[src/rtl/sp_ram_arb_pkg.sv]
// -----------------------------------------------------------------------------
// sp_ram_arb_pkg
// Shared types for the two-port front-end of the single-port byte-strobed RAM.
//   port_sel_e   : which requester a grant / priority pointer refers to.
//   init_state_e : state of the optional post-reset clearing sweep
//                  (only used when SP_RAM_ARB_INIT_EN is defined).
//   other_port() : the requester that is not the argument; used to rotate
//                  the round-robin pointer.
// The request struct depends on the module parameters (address, data and
// strobe widths), so it is declared as a typedef inside sp_ram_arb, where
// those widths are known.
// -----------------------------------------------------------------------------
package sp_ram_arb_pkg;

  typedef enum logic {
    PORT_A = 1'b0,
    PORT_B = 1'b1
  } port_sel_e;

  typedef enum logic {
    INIT_SWEEP = 1'b0,
    INIT_DONE  = 1'b1
  } init_state_e;

  function automatic port_sel_e other_port(input port_sel_e p);
    return (p == PORT_A) ? PORT_B : PORT_A;
  endfunction

endpackage

[src/rtl/sp_ram_arb_rsp_slot.sv]
// -----------------------------------------------------------------------------
// sp_ram_arb_rsp_slot
// One-entry registered read-response slot.
//   clk_i, rst_ni   : clock, asynchronous active-low reset (clears valid and data)
//   load_i          : capture load_data_i this edge (read granted for this port)
//   load_data_i     : combinational RAM read data
//   rsp_ready_i     : consumer accepts the response
//   rsp_valid_o     : slot holds a response
//   rsp_data_o      : response data, stable while rsp_valid_o && !rsp_ready_i
//   free_o          : slot can accept a load this edge (empty, or being drained)
// Handshake: a response transfers on a clock edge where rsp_valid_o and
// rsp_ready_i are both 1. A load on the same edge as a drain refills the slot,
// so back-to-back reads are sustained.
// -----------------------------------------------------------------------------
module sp_ram_arb_rsp_slot #(
  parameter int WIDTH = 8
) (
  input  logic             clk_i,
  input  logic             rst_ni,
  input  logic             load_i,
  input  logic [WIDTH-1:0] load_data_i,
  input  logic             rsp_ready_i,
  output logic             rsp_valid_o,
  output logic [WIDTH-1:0] rsp_data_o,
  output logic             free_o
);

  logic             valid_q, valid_d;
  logic [WIDTH-1:0] data_q, data_d;

  always_comb begin
    valid_d = valid_q;
    data_d  = data_q;
    if (load_i) begin
      valid_d = 1'b1;
      data_d  = load_data_i;
    end else if (valid_q && rsp_ready_i) begin
      // Data is left in place after a drain; only valid drops.
      valid_d = 1'b0;
    end
  end

  always_ff @(posedge clk_i or negedge rst_ni) begin
    if (!rst_ni) begin
      valid_q <= 1'b0;
      data_q  <= '0;
    end else begin
      valid_q <= valid_d;
      data_q  <= data_d;
    end
  end

  assign rsp_valid_o = valid_q;
  assign rsp_data_o  = data_q;
  assign free_o      = !valid_q || rsp_ready_i;

endmodule

[src/rtl/sp_ram_arb.sv]
// -----------------------------------------------------------------------------
// sp_ram_arb
// Round-robin two-requester front-end for a single-port byte-strobed RAM with
// combinational read data. One access (read or write) per cycle.
//   CLK, RST_N              : clock, asynchronous active-low reset
//   {A,B}_REQ_VALID/READY   : request handshake (READY = granted this cycle)
//   {A,B}_REQ_WE/ADDR/D/STRB: request payload (STRB ignored for reads)
//   {A,B}_RSP_VALID/READY/Q : registered read response, one cycle after grant
//   RAM_ADDR/RAM_D/RAM_W_EN : RAM drive, zero when nothing is granted
//   RAM_Q                   : combinational RAM read of RAM_ADDR
// Handshake: a request transfers on a clock edge where REQ_VALID and REQ_READY
// are both 1; a response transfers on an edge where RSP_VALID and RSP_READY are
// both 1. REQ_READY never waits for REQ_VALID except through eligibility.
// Optional feature, macro SP_RAM_ARB_INIT_EN: after reset the RAM is cleared
// by a DEPTH-cycle sweep (addresses 0..DEPTH-1, data 0, all lanes enabled)
// during which both REQ_READY outputs stay 0. The sweep FSM state is
// init_state_q.
// -----------------------------------------------------------------------------
module sp_ram_arb
  import sp_ram_arb_pkg::*;
#(
  parameter  int WIDTH      = 8,
  parameter  int DEPTH      = 8,
  parameter  int STRB_WIDTH = 8,
  localparam int NUM_LANES  = WIDTH / STRB_WIDTH,
  localparam int ADDR_W     = $clog2(DEPTH)
) (
  input  logic                 CLK,
  input  logic                 RST_N,
  input  logic                 A_REQ_VALID,
  output logic                 A_REQ_READY,
  input  logic                 A_REQ_WE,
  input  logic [ADDR_W-1:0]    A_REQ_ADDR,
  input  logic [WIDTH-1:0]     A_REQ_D,
  input  logic [NUM_LANES-1:0] A_REQ_STRB,
  output logic                 A_RSP_VALID,
  input  logic                 A_RSP_READY,
  output logic [WIDTH-1:0]     A_RSP_Q,
  input  logic                 B_REQ_VALID,
  output logic                 B_REQ_READY,
  input  logic                 B_REQ_WE,
  input  logic [ADDR_W-1:0]    B_REQ_ADDR,
  input  logic [WIDTH-1:0]     B_REQ_D,
  input  logic [NUM_LANES-1:0] B_REQ_STRB,
  output logic                 B_RSP_VALID,
  input  logic                 B_RSP_READY,
  output logic [WIDTH-1:0]     B_RSP_Q,
  output logic [ADDR_W-1:0]    RAM_ADDR,
  output logic [WIDTH-1:0]     RAM_D,
  output logic [NUM_LANES-1:0] RAM_W_EN,
  input  logic [WIDTH-1:0]     RAM_Q
);

  typedef struct packed {
    logic                 we;
    logic [ADDR_W-1:0]    addr;
    logic [WIDTH-1:0]     d;
    logic [NUM_LANES-1:0] strb;
  } req_t;

  req_t      req_a, req_b, req_g;
  logic      a_free, b_free;
  logic      a_elig, b_elig;
  logic      grant_a, grant_b;
  logic      arb_en;
  logic      sweep_active;
  port_sel_e ptr_q, ptr_d;

  assign req_a = '{we: A_REQ_WE, addr: A_REQ_ADDR, d: A_REQ_D, strb: A_REQ_STRB};
  assign req_b = '{we: B_REQ_WE, addr: B_REQ_ADDR, d: B_REQ_D, strb: B_REQ_STRB};

`ifdef SP_RAM_ARB_INIT_EN
  init_state_e       init_state_q, init_state_d;
  logic [ADDR_W-1:0] init_addr_q, init_addr_d;

  always_ff @(posedge CLK or negedge RST_N) begin
    if (!RST_N) begin
      init_state_q <= INIT_SWEEP;
      init_addr_q  <= '0;
    end else begin
      init_state_q <= init_state_d;
      init_addr_q  <= init_addr_d;
    end
  end

  always_comb begin
    init_state_d = init_state_q;
    init_addr_d  = init_addr_q;
    case (init_state_q)
      INIT_SWEEP: begin
        if (init_addr_q == ADDR_W'(DEPTH - 1)) begin
          init_state_d = INIT_DONE;
        end else begin
          init_addr_d = init_addr_q + 1'b1;
        end
      end
      default: begin
      end
    endcase
  end

  // The sweep is held off while reset is asserted so nothing is written then.
  assign sweep_active = RST_N && (init_state_q == INIT_SWEEP);
  assign arb_en       = RST_N && (init_state_q == INIT_DONE);
`else
  assign sweep_active = 1'b0;
  assign arb_en       = RST_N;
`endif

  // Writes never produce a response, so they ignore the slot state.
  assign a_elig = arb_en && A_REQ_VALID && (A_REQ_WE || a_free);
  assign b_elig = arb_en && B_REQ_VALID && (B_REQ_WE || b_free);

  always_comb begin
    grant_a = 1'b0;
    grant_b = 1'b0;
    if (a_elig && b_elig) begin
      grant_a = (ptr_q == PORT_A);
      grant_b = (ptr_q == PORT_B);
    end else begin
      grant_a = a_elig;
      grant_b = b_elig;
    end
  end

  always_comb begin
    ptr_d = ptr_q;
    if (grant_a) begin
      ptr_d = other_port(PORT_A);
    end else if (grant_b) begin
      ptr_d = other_port(PORT_B);
    end
  end

  always_ff @(posedge CLK or negedge RST_N) begin
    if (!RST_N) begin
      ptr_q <= PORT_A;
    end else begin
      ptr_q <= ptr_d;
    end
  end

  assign A_REQ_READY = grant_a;
  assign B_REQ_READY = grant_b;

  assign req_g = grant_b ? req_b : req_a;

  always_comb begin
    RAM_ADDR = '0;
    RAM_D    = '0;
    RAM_W_EN = '0;
    if (sweep_active) begin
`ifdef SP_RAM_ARB_INIT_EN
      RAM_ADDR = init_addr_q;
`endif
      RAM_W_EN = '1;
    end else if (grant_a || grant_b) begin
      RAM_ADDR = req_g.addr;
      RAM_D    = req_g.d;
      RAM_W_EN = req_g.we ? req_g.strb : '0;
    end
  end

  sp_ram_arb_rsp_slot #(.WIDTH(WIDTH)) u_slot_a (
    .clk_i       (CLK),
    .rst_ni      (RST_N),
    .load_i      (grant_a && !A_REQ_WE),
    .load_data_i (RAM_Q),
    .rsp_ready_i (A_RSP_READY),
    .rsp_valid_o (A_RSP_VALID),
    .rsp_data_o  (A_RSP_Q),
    .free_o      (a_free)
  );

  sp_ram_arb_rsp_slot #(.WIDTH(WIDTH)) u_slot_b (
    .clk_i       (CLK),
    .rst_ni      (RST_N),
    .load_i      (grant_b && !B_REQ_WE),
    .load_data_i (RAM_Q),
    .rsp_ready_i (B_RSP_READY),
    .rsp_valid_o (B_RSP_VALID),
    .rsp_data_o  (B_RSP_Q),
    .free_o      (b_free)
  );

endmodule
[config.mk]
export PLATFORM = asap7
export DESIGN_NAME = sp_ram_arb
export DESIGN_NICKNAME = d
export VERILOG_FILES = /design/src/rtl/sp_ram_arb_pkg.sv /design/src/rtl/sp_ram_arb_rsp_slot.sv /design/src/rtl/sp_ram_arb.sv
export SDC_FILE = /design/constraint.sdc
export NUM_CORES = 1
export LEC_CHECK = 0
export BUFFER_PORTS_ARGS = -buffer_cell BUFx2_ASAP7_75t_R
export CAP_MARGIN = 25
export CORE_MARGIN = 1
export CORE_UTILIZATION = 48
export CORNER = TC
export CTS_BUF_LIST = BUFx16f_ASAP7_75t_R
export DETAILED_ROUTE_END_ITERATION = 7
export PLACE_DENSITY = 0.86
export SYNTH_ARGS = -nofsm -noshare
export SYNTH_HDL_FRONTEND = slang
export SYNTH_HIERARCHICAL = 1
export SYNTH_MINIMUM_KEEP_SIZE = 0
export SYNTH_SLANG_ARGS = --single-unit
[constraint.sdc]
# times in ps, capacitances in fF
create_clock -name CLK -period 465 [get_ports CLK]
set_input_delay 46.5 -clock CLK [delete_from_list [all_inputs] [get_ports CLK]]
set_output_delay 46.5 -clock CLK [all_outputs]
set_load 5 [all_outputs]
==> impl_metrics.sql <==
INSERT INTO impl_metrics (metric_group, metric, value, unit) VALUES
('run_status', 'outcome', 'completed', ''),
('floorplan', 'floorplan.die.width', '7.63', 'µm'),
('pwr', 'switching_share', '33.3', '%'),
('sta', 'timing.final.hold_violations', '0', ''),
('global_routing', 'grt_use_m2', '14.9', '%'),
('floorplan', 'floorplan.die.height', '7.63', 'µm'),
('place', 'placedInstanceArea', '21.8', 'µm²'),
('worst_setup_path', 'cp_cell_sequence', 'OR2x2 > OA211x2 > AOI211x1 > AO22x2 > BUFx2', ''),
('worst_setup_path', 'reg2reg_slack', '157', 'ps'),
('cells_and_area', 'final_nets', '237', ''),
('clock_tree', 'tritoncts_clock_tree', 'built', ''),
('drt', 'detailroute.via_count', '1299', ''),
('synth', 'synth.distinct_cells', '21', ''),
('worst_setup_path', 'critical_path.reg2reg.endpoint', 'u_slot_a/rsp_data_o[4]', ''),
('pwr', 'cell_internal_pwr', '128', 'µW'),
('sta', 'max_slew_margin_vs_limit', '61.1', '%'),
('clock_tree', 'cts_repair_resize_count', '0', ''),
('pwr', 'power_density', '8410', 'mW/mm²'),
('pwr', 'cellLeakagePower', '0.0176', 'µW'),
('floorplan', 'top_level_ports', '72', ''),
('pwr', 'ir_worst_vdd', '5.72', 'mV'),
('drt', 'drcViolationCount', '0', ''),
('sta', 'worst_hold_slack', '22.4', 'ps'),
('cells_and_area', 'layout-area-overhead-vs-synth', '49.9', '%'),
('floorplan', 'initial_util', '50.7', '%'),
('synth', 'synth_cells', '109', ''),
('drt', 'route.detailed.wl_per_inst', '1.53', 'µm'),
('global_routing', 'grt_max_degree', '23', ''),
('synth', 'flops_latches_synth', '19', ''),
('drt', 'post_drt_antenna_nets', '0', ''),
('drt', 'drt_pre_antenna_iters', '2', ''),
('worst_setup_path', 'crit_arrival', '300', 'ps'),
('pwr', 'power.switching', '64.0', 'µW'),
('clock_tree', 'cts_buffers', '3', ''),
('sta', 'grt_setup_unrepaired', 'false', ''),
('drt', 'route.final.wire_length', '361', 'µm'),
('pwr', 'clock_network_power_share', '32.9', '%'),
('worst_setup_path', 'r2r_start', 'u_slot_b/rsp_valid_o', ''),
('cells_and_area', 'drive_gt1_share', '63.8', '%'),
('floorplan', 'die_footprint', '58.3', 'µm²'),
('floorplan', 'placement_rows', '20', ''),
('cells_and_area', 'layout.cells.most_common', 'BUFx2_ASAP7_75t_R', ''),
('clock_tree', 'post_cts_hold_buffer_count', '0', ''),
('place', 'io_buffers', '71', ''),
('worst_setup_path', 'critPathRequiredTime', '419', 'ps'),
('place', 'detailedPlace.worstSlack', '127', 'ps'),
('sta', 'total_negative_slack_for_setup_checks', '0', 'ps'),
('synth', 'ys_seq_area_share', '47.3', '%'),
('cells_and_area', 'layout.cells.most_common_list', '71 x BUFx2_ASAP7_75t_R, 21 x INVx1_ASAP7_75t_R, 19 x DFFASRHQNx1_ASAP7_75t_R, 19 x TIEHIx1_ASAP7_75t_R, 18 x AND2x2_ASAP7_75t_R', ''),
('synth', 'synth_warnings', '34', ''),
('place', 'placer_congestion', '0.514', ''),
('sta', 'worst_pin_slew', '124', 'ps'),
('clock_tree', 'tritoncts_num_sinks', '19', ''),
('synth', 'netlist_area', '15.2', 'µm²'),
('global_routing', 'grt_overflow_total', '0', ''),
('clock_tree', 'htreeDepth', '1', ''),
('worst_setup_path', 'critPathMaxFanout', '14', ''),
('clock_tree', 'clockRootBuffer', 'BUFx16f_ASAP7_75t_R', ''),
('clock_tree', 'cts_setup_buffers', '0', ''),
('sta', 'period_minus_slack', '347', 'ps'),
('place', 'detailedPlacementHpwl', '310', 'µm'),
('flow_run', 'timing.max_cap.violations', '0', ''),
('pwr', 'power_frac_seq', '29.8', '%'),
('global_routing', 'grt_pass1_vias', '1319', ''),
('clock_tree', 'clkTransAtPathRegs', '10', 'ps'),
('worst_setup_path', 'path_class', 'flip-flop to primary output', ''),
('sta', 'finalWorstSetupSlack', '118', 'ps'),
('global_routing', 'global_route.usage.m3', '15.5', '%'),
('worst_setup_path', 'timing.critical_path.slowest_cell_delay', '65', 'ps'),
('drt', 'drt_iter0_markers', '10', ''),
('sta', 'max_slew_violation_count', '0', '');
metal layers:
layer | wire [µm] | vias to the layer above
M1 | - | 500
M2 | 119 | 655
M3 | 161 | 108
M4 | 52 | 36
M5 | 28 | 0
M6 | 0 | 0
M7 | 0 | -
through the flow:
stage / power (µW) / util, % / cells
2_1_floorplan: 107 / - / 125
3_3_place_gp: 129 / 72.6 / 232
3_5_place_dp: 130 / 72.6 / 232
4_1_cts: 193 / 76.0 / 236
5_1_grt: 197 / 76.0 / 236
6_report: 192 / 76.0 / 236
critical path: cells and delay by family (launching register included):
kind	cells	cell delay (ps)
AOI/OAI and AO/OA	3	150
buffers and inverters	1	28
DFF	1	56
and+or+nand+nor	1	28
synthesized netlist by cell type, drive strengths merged:
| library cell | n | area share, % |
|---|---|---|
| AOI211 | 1 | 1.1 |
| OR2 | 2 | 1.1 |
| NOR2 | 3 | 1.7 |
| INV | 23 | 7.0 |
| TIEHI | 3 | 0.86 |
| AND4 | 1 | 0.67 |
| AO21 | 17 | 11 |
| AO22 | 11 | 10 |
| NAND2 | 4 | 3.1 |
| AO32 | 1 | 0.77 |
| AND2 | 18 | 10 |
| OA211 | 1 | 0.77 |
| BUF | 4 | 3.1 |
| DFFASRHQN | 19 | 47 |
| OA21 | 1 | 0.67 |
cell families (layout without fill, tap and decap cells):
group,Yosys count,count (layout),synth area share (%)
AO/OA/AOI/OAI,32,32,24.9
AND/OR/NAND/NOR,28,28,16.9
flip-flops,19,19,47.3
buffers and inverters,27,98,10.0
other,3,19,0.861
final cells by class:
class	instances	area (µm²)
flip-flops and latches	19	7.20
fillers	168	7.20
multi-input cells	60	6.37
repair buffers	71	5.18
well taps	40	1.17
inverters	23	1.06
clock buffers	3	0.962
tie cells	19	0.831
clock inverters	1	0.0583
registers in the layout, summed over array words and instances (netlist names):
signal	count
u_slot_b/rsp_data_o	8
u_slot_b/rsp_valid_o	1
u_slot_a/rsp_data_o	8
ptr_q	1
u_slot_a/rsp_valid_o	1
worst max path at each step:
stage                               from                endpoint  slack [ps]  cells past startpoint
floorplan           u_slot_b/rsp_valid_o  u_slot_a/rsp_data_o[0]         179                      8
global placement                   RST_N                RAM_W_EN         132                      5
detailed placement                 RST_N                RAM_D[2]         127                      5
CTS                 u_slot_b/rsp_valid_o                RAM_W_EN         117                      5
global route        u_slot_b/rsp_valid_o                RAM_W_EN         107                      5
finish              u_slot_b/rsp_valid_o                RAM_D[2]         118                      5
power by group through the flow:
stage / clock network, µW / registers [µW] / logic, µW
after global routing: 65.1 / 57.8 / 74.4
after global placement: 0 / 57.6 / 71.4
final: 63.2 / 57.2 / 71.7
after detailed placement: 0 / 57.8 / 72.1
after floorplan: 0 / 57.3 / 49.7
after CTS: 63.8 / 57.3 / 72.2
Power figures use the tool's default switching activity.
